## src/rtl/lv1_spill_sequencer.sv

```systemverilog
// Per-spill L1 accept sequencer: arms on spill start, applies per-accept dead time,
// honours ADC busy, caps accepts per spill, and pulses spill_done at spill close.
// A bypass mode (user_ena=0) passes gated candidates straight through.
module lv1_spill_sequencer #(
    parameter int unsigned CNT_W  = 10,
    parameter int unsigned DT_W   = 8,
    parameter int unsigned VETO_W = 16
) (
    input  logic              clk,
    input  logic              rst,
    input  logic              user_ena,
    input  logic              spill_on,
    input  logic              early_lv1,
    input  logic              adc_busy,
    input  logic [CNT_W-1:0]  ntrig,
    input  logic [DT_W-1:0]   deadtime,
    output logic              ena_lv1,
    output logic              lv1_accept,
    output logic [CNT_W-1:0]  trig_cnt,
    output logic [VETO_W-1:0] veto_cnt,
    output logic              spill_done,
    output logic [2:0]        state
);

    typedef enum logic [2:0] {
        StIdle  = 3'd0,
        StLive  = 3'd1,
        StDead  = 3'd2,
        StFull  = 3'd3,
        StDrain = 3'd4
    } state_e;

    localparam logic [CNT_W-1:0]  TrigOne = CNT_W'(1);
    localparam logic [VETO_W-1:0] VetoOne = VETO_W'(1);
    localparam logic [DT_W-1:0]   DtOne   = DT_W'(1);

    state_e             state_q, state_d;
    logic               ena_q, ena_d;
    logic               acc_q, acc_d;
    logic               done_q, done_d;
    logic [CNT_W-1:0]   trig_q, trig_d;
    logic [VETO_W-1:0]  veto_q, veto_d;
    logic [DT_W-1:0]    dcnt_q, dcnt_d;
    logic [CNT_W-1:0]   limit_q, limit_d;
    logic [DT_W-1:0]    dt_q, dt_d;
    logic [CNT_W-1:0]   trig_sat;
    logic [VETO_W-1:0]  veto_sat;

    // Saturating increments; counters never wrap in either mode.
    always_comb begin
        trig_sat = (&trig_q) ? trig_q : trig_q + TrigOne;
        veto_sat = (&veto_q) ? veto_q : veto_q + VetoOne;
    end

    // Next-state, counter and registered-output logic.
    always_comb begin
        state_d = state_q;
        ena_d   = 1'b0;
        acc_d   = 1'b0;
        done_d  = 1'b0;
        trig_d  = trig_q;
        veto_d  = veto_q;
        dcnt_d  = dcnt_q;
        limit_d = limit_q;
        dt_d    = dt_q;

        if (!user_ena) begin
            state_d = StIdle;
            dcnt_d  = '0;
            if (early_lv1 && spill_on) begin
                acc_d  = 1'b1;
                trig_d = trig_sat;
            end
        end else begin
            case (state_q)
                StIdle: begin
                    if (spill_on) begin
                        state_d = StLive;
                        trig_d  = '0;
                        veto_d  = '0;
                        limit_d = ntrig;
                        dt_d    = deadtime;
                    end
                end
                StLive: begin
                    // Spill end wins over a coincident candidate.
                    if (!spill_on) begin
                        state_d = StDrain;
                    end else if (early_lv1) begin
                        if (!adc_busy) begin
                            acc_d  = 1'b1;
                            trig_d = trig_sat;
                            if ((limit_q != '0) && (trig_sat == limit_q)) begin
                                state_d = StFull;
                            end else if (dt_q != '0) begin
                                state_d = StDead;
                                dcnt_d  = dt_q;
                            end
                        end else begin
                            veto_d = veto_sat;
                        end
                    end
                end
                StDead: begin
                    if (!spill_on) begin
                        state_d = StDrain;
                    end else begin
                        if (early_lv1) veto_d = veto_sat;
                        // Busy at expiry parks the counter at 1 until the digitiser frees up.
                        if (dcnt_q <= DtOne) begin
                            if (!adc_busy) begin
                                state_d = StLive;
                                dcnt_d  = '0;
                            end else begin
                                dcnt_d = DtOne;
                            end
                        end else begin
                            dcnt_d = dcnt_q - DtOne;
                        end
                    end
                end
                StFull: begin
                    if (!spill_on) begin
                        state_d = StDrain;
                    end else if (early_lv1) begin
                        veto_d = veto_sat;
                    end
                end
                StDrain: state_d = StIdle;
                default: state_d = StIdle;
            endcase
        end

        // Outputs are derived from the state being entered so they register alongside it.
        ena_d  = user_ena ? (state_d == StLive) : 1'b1;
        done_d = user_ena && (state_d == StDrain);
    end

    // State and output registers with asynchronous reset.
    always_ff @(posedge clk or posedge rst) begin
        if (rst) begin
            state_q <= StIdle;
            ena_q   <= 1'b0;
            acc_q   <= 1'b0;
            done_q  <= 1'b0;
            trig_q  <= '0;
            veto_q  <= '0;
            dcnt_q  <= '0;
            limit_q <= '0;
            dt_q    <= '0;
        end else begin
            state_q <= state_d;
            ena_q   <= ena_d;
            acc_q   <= acc_d;
            done_q  <= done_d;
            trig_q  <= trig_d;
            veto_q  <= veto_d;
            dcnt_q  <= dcnt_d;
            limit_q <= limit_d;
            dt_q    <= dt_d;
        end
    end

    assign ena_lv1    = ena_q;
    assign lv1_accept = acc_q;
    assign spill_done = done_q;
    assign trig_cnt   = trig_q;
    assign veto_cnt   = veto_q;
    assign state      = state_q;

endmodule

```

## config.mk

```make
export PLATFORM = ihp-sg13g2
export DESIGN_NAME = lv1_spill_sequencer
export DESIGN_NICKNAME = d
export VERILOG_FILES = /design/src/rtl/lv1_spill_sequencer.sv
export SDC_FILE = /design/constraint.sdc
export NUM_CORES = 1
export LEC_CHECK = 0
export BUFFER_PORTS_ARGS = -buffer_cell sg13g2_buf_1
export CORE_ASPECT_RATIO = 1.75
export CORE_MARGIN = 18
export CORE_UTILIZATION = 40
export DETAILED_ROUTE_END_ITERATION = 7
export GPL_ROUTABILITY_DRIVEN = 0
export HOLD_SLACK_MARGIN = 0.15
export PLACE_DENSITY = 0.68
export SLEW_MARGIN = 20
export SYNTH_ARGS = -nofsm -noshare
export SYNTH_HDL_FRONTEND = slang
export SYNTH_SLANG_ARGS = --single-unit
```

## constraint.sdc

```tcl
create_clock -name clk -period 1.7 [get_ports clk]
set_input_delay 0.085 -clock clk [delete_from_list [all_inputs] [get_ports clk]]
set_output_delay 0.085 -clock clk [all_outputs]
set_load 0.02 [all_outputs]
```

==> results of run 1 <==
==> worst min-delay path: cells and delay by family <==
family,cells,cell delay (ns)
AOI/OAI and AO/OA,1,0.09
buffers and inverters,1,0.10
and+or+nand+nor,2,0.15
==> cell families (layout without fill, tap and decap cells) <==
group                     count (synthesis)  after routing
DFF                                      57             57
and+or+nand+nor                         170            170
buffers and inverters                    57            197
xor gates and xnor gates                  8              8
muxes                                    21             21
AOI/OAI and AO/OA                       111            111
==> worst max path at each step <==
stage	end	startpoint	depth (start not counted)
6_report	dcnt_q[6]	trig_cnt[1]	12
5_1_grt	dcnt_q[6]	trig_cnt[4]	11
4_1_cts	dcnt_q[0]	trig_cnt[2]	10
3_5_place_dp	dcnt_q[0]	trig_cnt[2]	10
3_3_place_gp	dcnt_q[6]	trig_cnt[2]	10
2_1_floorplan	dcnt_q[0]	trig_cnt[2]	11
==> sequential cells by signal (all words and copies together), names as in the netlist <==
name	flops
veto_cnt	16
limit_q	10
trig_cnt	10
dcnt_q	8
dt_q	8
state	2
ena_lv1	1
lv1_accept	1
spill_done	1
==> stage by stage <==
stage                     setup TNS, ns  util [%]  std cells
after CTS                             0     49.38        551
after detailed placement       -0.06959     42.39        504
after global placement                0     42.39        504
after global routing            -0.5695     50.19        564
after floorplan                       0         -        424
final                                 0     50.19        564
==> metal layers <==
metal	up-vias	GRT usage, %
Metal1	1826	-
Metal2	1694	21.93
Metal3	172	9.357
Metal4	0	0.5093
Metal5	-	0
==> power breakdown <==
group / internal (W) / switching (W)
Clock: 0.00142 / 0.000513
Sequential: 0.00196 / 0.0000754
Combinational: 0.000218 / 0.000214
==> Yosys cell counts (all sizes together) <==
master  instances
dfrbpq         57
o21ai          47
buf            40
nor2           35
a21oi          29
nand3          28
mux2           21
nand2          19
nor3           18
inv            17
a21o           16
nand2b         13
and2           12
a221oi         11
nor2b          11
a22oi           8
nand4           8
nor4            6
and3            5
or2             5
and4            4
xnor2           4
xor2            4
or3             3
nand3b          2
or4             1
==> cell type report <==
cell class	instances	area, sq um
clock buffer	17	749.3
sequential	57	2796
clock inverter	7	38.10
fill	980	8256
timing repair buffer	156	1399
multi-input combinational	310	3244
inverter	17	92.53
==> timing repair <==
item,in CTS,in global routing
hold endpoints to repair,29,0
hold buffers,22,0
pin swaps,1,18
setup buffers,1,13
setup endpoints to repair,8,23
resized for setup,2,7
==> impl_metrics.ini, run 1 <==
[detailed_routing]
dr_wl_metal3_um = 5217
routedLengthmetal2_um = 8419
drc_errors = 0
top_layer = Metal4
vias = 3692
metal4_length_um = 1097
routedWlPerCell_um = 26.13
vias_per_cell = 6.546
dr.pass1.iters = 4
final_antenna_net_count = 0
drt-initial-drc-count = 282
drt_wl_total_um = 14740

[timing]
fin_ws_ns = 0.02167
final.setup_skew_ns = 0.004847
slew_headroom_pct = 87.27
min_period_ns = 1.678
slew_viol_final = 0
setup_viol = 0
tightest_slew_ns = 0.3192
holdWs_ns = 0.1803
grt_setup_unrepaired = yes
drv_fanout = 1
fmaxAchievable_mhz = 595.8
hold_violations = 0
post-route-period-util_pct = 98.73

[worst_setup_path]
timing.critical_path.fanout_max = 7
cp.required_ns = 1.88
critPathBufInv = 4
critPathTopFamily = compound AO/OA/AOI/OAI gates
crit_chain = nand4_1 > buf_2 > buf_1 > nor3_1 > a221oi_1 > or3_2 > a221oi_1 > buf_2 > a21oi_2 > buf_1 > o21ai_1 > a21o_1
worstSetupStartpointType = register
regToRegStartpoint = trig_cnt[1]
critical_path_class = register to register
r2r_setup_slack_ns = 0.02
critPathSlowestCell = dfrbpq_2
endpoint_kind = register
cp_data_arrival_time_ns = 1.86
r2r_end = dcnt_q[6]
ff2ff_path_depth = 12
slowest_delay_ns = 0.22

[die]
die_area_sq_um = 27750
start_util_pct = 40.46
die_h_um = 207.3
core_sq_um = 16570
rows = 45
ios = 56
die-width_um = 133.9
taps = 0

[clocking]
clock-sinks = 57
cts_buffer_depth = 2
cts_htree_levels = 4
cts_root_buf = buf_8
cts.clk_slew.worst_paths_ns = 0.03
clkLatencyLatePin_ns = 0.29
cts_tree = done
cts-buffers-inserted = 17

[cells_and_area]
layout_common_cells = 116 x buf_1, 55 x dfrbpq_1, 47 x o21ai_1
fin_nets = 583
design_area_sq_um = 8319
n_antenna_cell = 0
area_delta_synth_final_pct = 24.05
final_common_cell = buf_1
drive_gt1_share_pct = 9.220

[synth]
post_synth_xor_area_fraction_pct = 1.732
synth_top_cell_by_area = dfrbpq_1
synth_comb_area_leader = simple AND/OR/NAND/NOR gates
post_synth_num_cell_types = 37
synth-compound-area-share_pct = 17.18
synth_simple_gate_area_share_pct = 23.49
synth_area_leaders = dfrbpq_1 42%, o21ai_1 6.4%, mux2_1 5.1%
postSynthAreaPerCell_sq_um = 15.82
syn_area_sq_um = 6706
synthCells = 424
synth_top_cell_area_share_pct = 41.64
synth_seq_cells = 57
ys_seq_area_share_pct = 41.64
synth.area.mux_share_pct = 5.736
ys_warn_count = 1
synth_fp_nets = 448

[power]
power_w = 0.004398
irDropWorstVdd_mv = 14.48
powerDensity_nw_per_um2 = 528.7
p_leak_nw = 567.0

[global_route]
grt_pass1_wl_um = 23040
grt_usage_pct = 7.543
first_global_vias = 3395
grt_overflow_total = 0
grt_max_degree = 17
antenna_found_initial = 0

[worst_hold_path]
hold_depth = 4
hold_class = input port to register
hold_path_end = state[0]
hold_path_startpoint = adc_busy

[outcome]
status = complete, but fails checks
violations = fanout limit

[place]
dpl_worst_slack_ns = -0.03368
dp_hpwl_um = 11360
io_buffers = 55
place_area_sq_um = 7025

[flow_run]
cap_violations = 0
(Power assumes the default switching activity.)
==> run 2, diff against run 1 <==
--- a/config.mk
+++ b/config.mk
@@ -12,7 +12,9 @@
 export DETAILED_ROUTE_END_ITERATION = 7
 export GPL_ROUTABILITY_DRIVEN = 0
 export HOLD_SLACK_MARGIN = 0.15
+export MAX_ROUTING_LAYER = Metal4
 export PLACE_DENSITY = 0.68
+export REMOVE_ABC_BUFFERS = 1
 export SLEW_MARGIN = 20
 export SYNTH_ARGS = -nofsm -noshare
 export SYNTH_HDL_FRONTEND = slang
==> impl_metrics.ini, run 2 (synthesis results as in run 1) <==
[detailed_routing]
final_antenna_net_count = 0
dr.pass1.iters = 4
dr_wl_metal3_um = 5320
routedLengthmetal2_um = 8226
drt-initial-drc-count = 211
vias_per_cell = 6.558
drt_wl_total_um = 14490
vias = 3633
drc_errors = 0
routedWlPerCell_um = 26.16
metal4_length_um = 944
top_layer = Metal4

[die]
core_sq_um = 16570
rows = 45
die_area_sq_um = 27750
taps = 0
die-width_um = 133.9
ios = 56
start_util_pct = 40.46
die_h_um = 207.3

[worst_setup_path]
cp_data_arrival_time_ns = 1.91
worstSetupStartpointType = register
timing.critical_path.fanout_max = 6
critical_path_class = register to register
cp.required_ns = 1.86
endpoint_kind = register

[place]
dp_hpwl_um = 11220
place_area_sq_um = 6973
io_buffers = 55

[clocking]
clock-sinks = 57
cts-buffers-inserted = 17
cts_root_buf = buf_8
cts_htree_levels = 4
cts.clk_slew.worst_paths_ns = 0.03
cts_buffer_depth = 2
cts_tree = done
clkLatencyLatePin_ns = 0.29

[global_route]
first_global_vias = 3451
grt_pass1_wl_um = 22770
grt_usage_pct = 10.27
grt_max_degree = 17
grt_overflow_total = 0
antenna_found_initial = 0

[cells_and_area]
area_delta_synth_final_pct = 22.56
n_antenna_cell = 0
fin_util_pct = 49.59
nFillCells = 989
drive_gt1_share_pct = 8.845
largest_reg_flops = 16
layout_common_cells = 110 x buf_1, 56 x dfrbpq_1, 47 x o21ai_1
fin_nets = 573
design_area_sq_um = 8219
final_common_cell = buf_1

[timing]
slew_headroom_pct = 85.74
fin_ws_ns = -0.05201
drv_fanout = 1
fmaxAchievable_mhz = 570.8
setup_viol = 10
holdWs_ns = 0.1749
grt_setup_unrepaired = yes
min_period_ns = 1.752
hold_violations = 0
finalSetupTns_ns = -0.4038
post-route-period-util_pct = 103.1
final.setup_skew_ns = 0.006984
tightest_slew_ns = 0.3576
slew_viol_final = 0

[outcome]
status = complete, but fails checks
violations = fanout limit, setup timing

[power]
powerDensity_nw_per_um2 = 535.1
p_leak_nw = 570.0
irDropWorstVdd_mv = 6.149

[flow_run]
cap_violations = 0

[worst_hold_path]
hold_class = input port to register
-- run 2: cell types whose count changed in the layout (fill, tap and decap cells not counted), moves of 2 or more --
cell | before | now
buf_2 | 15 | 13
buf_1 | 116 | 110
and2_2 | 0 | 2
buf_8 | 3 | 1
and2_1 | 12 | 10
-- run 2: layer usage --
metal / GRT usage, % / up-vias
Metal1: - / 1797
Metal2: 21.22 / 1672
Metal3: 9.473 / 164
Metal4: 0.3735 / 0
Metal5: - / -
-- run 2: area by class of cell --
class / instances / area, sq um / area share, %
clock inverter: 7 / 38.10 / 0.4636
inverter: 17 / 92.53 / 1.126
multi-input combinational: 310 / 3253 / 39.58
clock buffer: 17 / 749.3 / 9.117
timing repair buffer: 146 / 1292 / 15.72
sequential: 57 / 2794 / 34.00
-- run 2: worst paths after layout --
check / startpoint / to / slack [ns] / cells after the start
setup / recovery: trig_cnt[1] / dcnt_q[7] / -0.05 / 11
hold / removal: adc_busy / state[0] / 0.17 / 4
setup reg to reg: trig_cnt[1] / dcnt_q[7] / -0.05 / 11
hold reg to reg: veto_cnt[14] / veto_cnt[14] / 0.31 / 2
max in group asynchronous: rst / dt_q[2] / 0.74 / 5
min in group asynchronous: rst / ena_lv1 / 0.41 / 3
-- run 2: what timing repair did --
action	CTS	global route
endpoints found under the setup margin	9	33
hold buffers	23	0
setup buffers	0	6
resized for setup	2	13
pin swaps	0	22
hold endpoints to repair	25	0
-- run 2: worst max-delay path, cell delays in order (launching register included) --
cell,delay (ns)
dfrbpq_2,0.19
nand4_1,0.19
buf_2,0.15
nor3_2,0.17
buf_1,0.11
a21o_1,0.07
a22oi_1,0.06
a221oi_1,0.18
buf_2,0.15
a21o_2,0.13
a221oi_1,0.09
o21ai_1,0.13
-- run 2: report_power, final --
| group | switching (W) | total [W] | internal (W) |
|---|---|---|---|
| clock | 0.000523 | 0.00194 | 0.00142 |
| sequential | 0.0000719 | 0.00203 | 0.00196 |
| combinational | 0.000214 | 0.000426 | 0.000212 |
| total | 0.000809 | 0.00440 | 0.00359 |
-- run 2: through the flow --
stage	power (W)	instances	worst slack (ns)
CTS	0.004418	548	-0.003460
detailed placement	0.002426	501	-0.06422
global route	0.004546	554	-0.1159
finish	0.004398	554	-0.05201
global placement	0.002422	501	-0.01099
floorplan	0.002287	384	-0.2081
==> run 3, diff against run 2 <==
--- a/config.mk
+++ b/config.mk
@@ -9,6 +9,7 @@
 export CORE_ASPECT_RATIO = 1.75
 export CORE_MARGIN = 18
 export CORE_UTILIZATION = 40
+export CTS_BUF_LIST = sg13g2_buf_16
 export DETAILED_ROUTE_END_ITERATION = 7
 export GPL_ROUTABILITY_DRIVEN = 0
 export HOLD_SLACK_MARGIN = 0.15
==> impl_metrics.ini, run 3 (synthesis results as in run 1) <==
[global_route]
grt_max_degree = 17
grt_usage_pct = 10.29
grt_overflow_total = 0
first_global_vias = 3440
grt_pass1_wl_um = 22740
antenna_found_initial = 0

[detailed_routing]
drt_wl_total_um = 14420
drc_errors = 0
routedWlPerCell_um = 26.21
dr_wl_metal3_um = 5300
metal4_length_um = 1064
vias = 3588
vias_per_cell = 6.524
drt-initial-drc-count = 185
routedLengthmetal2_um = 8053
final_antenna_net_count = 0
dr.pass1.iters = 4

[clocking]
cts_root_buf = buf_16
cts_htree_levels = 4
clkLatencyLatePin_ns = 0.21
clock-sinks = 57
cts-buffers-inserted = 17
cts_buffer_depth = 2
cts.clk_slew.worst_paths_ns = 0.02
cts_tree = done

[worst_setup_path]
critPathSlowestCell = nand4_1
endpoint_kind = register
critical_path_class = register to register
critPathBufInv = 2
worstSetupStartpointType = register
timing.critical_path.fanout_max = 7
crit_chain = nand4_1 > nor3_1 > buf_2 > mux2_1 > nand3b_1 > a221oi_1 > buf_2 > a21oi_2 > o21ai_1 > a21o_1
critPathTopFamily = compound AO/OA/AOI/OAI gates
slowest_delay_ns = 0.19
cp_data_arrival_time_ns = 1.82
crit_top_cell = buf_2
cp.required_ns = 1.79

[power]
power_w = 0.004425
powerDensity_nw_per_um2 = 541.4
irDropWorstVdd_mv = 6.109
p_leak_nw = 571.1

[timing]
fmaxAchievable_mhz = 578.9
hold_violations = 0
slew_headroom_pct = 86.10
drv_fanout = 1
final.setup_skew_ns = 0.007793
post-route-period-util_pct = 101.6
slew_viol_final = 0
min_period_ns = 1.727
fin_ws_ns = -0.02727
tightest_slew_ns = 0.3486
setup_viol = 8
grt_setup_unrepaired = yes

[cells_and_area]
layout_common_cells = 108 x buf_1, 57 x dfrbpq_1, 47 x o21ai_1
drive_gt1_share_pct = 8.364
final_common_cell = buf_1
area_delta_synth_final_pct = 21.89
layout.cells.non_filler = 550
largest_reg_flops = 16
design_area_sq_um = 8174
n_antenna_cell = 0
fin_nets = 569

[place]
dp_hpwl_um = 11220
place_inst = 501
place_area_sq_um = 6973
io_buffers = 55

[die]
ios = 56
die_area_sq_um = 27750
die-width_um = 133.9
rows = 45
die_h_um = 207.3
core_sq_um = 16570
taps = 0
start_util_pct = 40.46

[worst_hold_path]
hold_class = input port to register

[outcome]
status = complete, but fails checks
violations = fanout limit, setup timing

[flow_run]
cap_violations = 0
run 3: final cells by class:
cell class	count	area, sq um
fillers	995	8401
multi-input cells	310	3242
repair buffers	142	1237
flip-flops and latches	57	2792
clock inverters	7	38.10
inverters	17	92.53
clock buffers	17	771.1
run 3: timing repair:
item | in CTS | in global routing
cloned | 0 | 0
pin swaps | 2 | 15
endpoints found under the setup margin | 9 | 33
setup buffers | 1 | 4
resized for setup | 3 | 8
hold buffers | 20 | 0
endpoints found under the hold margin | 21 | 0
run 3: tightest hold or removal path, cell delays in order:
cell	delay [ns]
buf_1	0.06
buf_1	0.12
nor4_1	0.07
run 3: path summary, 6_finish.rpt:
check,from,cells after the start,end,slack [ns]
max in group asynchronous,rst,5,dt_q[2],0.66
worst max-delay path,trig_cnt[2],10,dcnt_q[1],-0.03
min in group asynchronous,rst,3,ena_lv1,0.49
worst min register to register,veto_cnt[14],2,veto_cnt[14],0.30
worst min-delay path,spill_on,3,spill_done,0.17
worst max register to register,trig_cnt[2],10,dcnt_q[1],-0.03
run 3: report_power, final:
group	switching, W	internal (W)
logic	0.000213	0.000209
registers	0.0000720	0.00196
clock network	0.000520	0.00145
run 3: routing by layer:
layer	up-vias	part of all wire, %	GRT usage [%]
Metal3	187	37	9.473
Metal5	-	0	-
Metal1	1788	-	-
Metal2	1613	56	21.07
Metal4	0	7.4	0.5772
run 3: per-stage QoR:
stage	worst slack (ns)	util [%]	setup TNS (ns)	hold slack, ns
finish	-0.02727	49.32	-0.1834	0.1662
global route	-0.1012	49.32	-0.9363	0.1627
CTS	0.001166	49.01	0	0.1509
detailed placement	-0.06422	42.07	-0.4189	0.2466
global placement	-0.01099	42.07	-0.06674	0.2454
floorplan	-0.2081	-	-5.808	0.1464
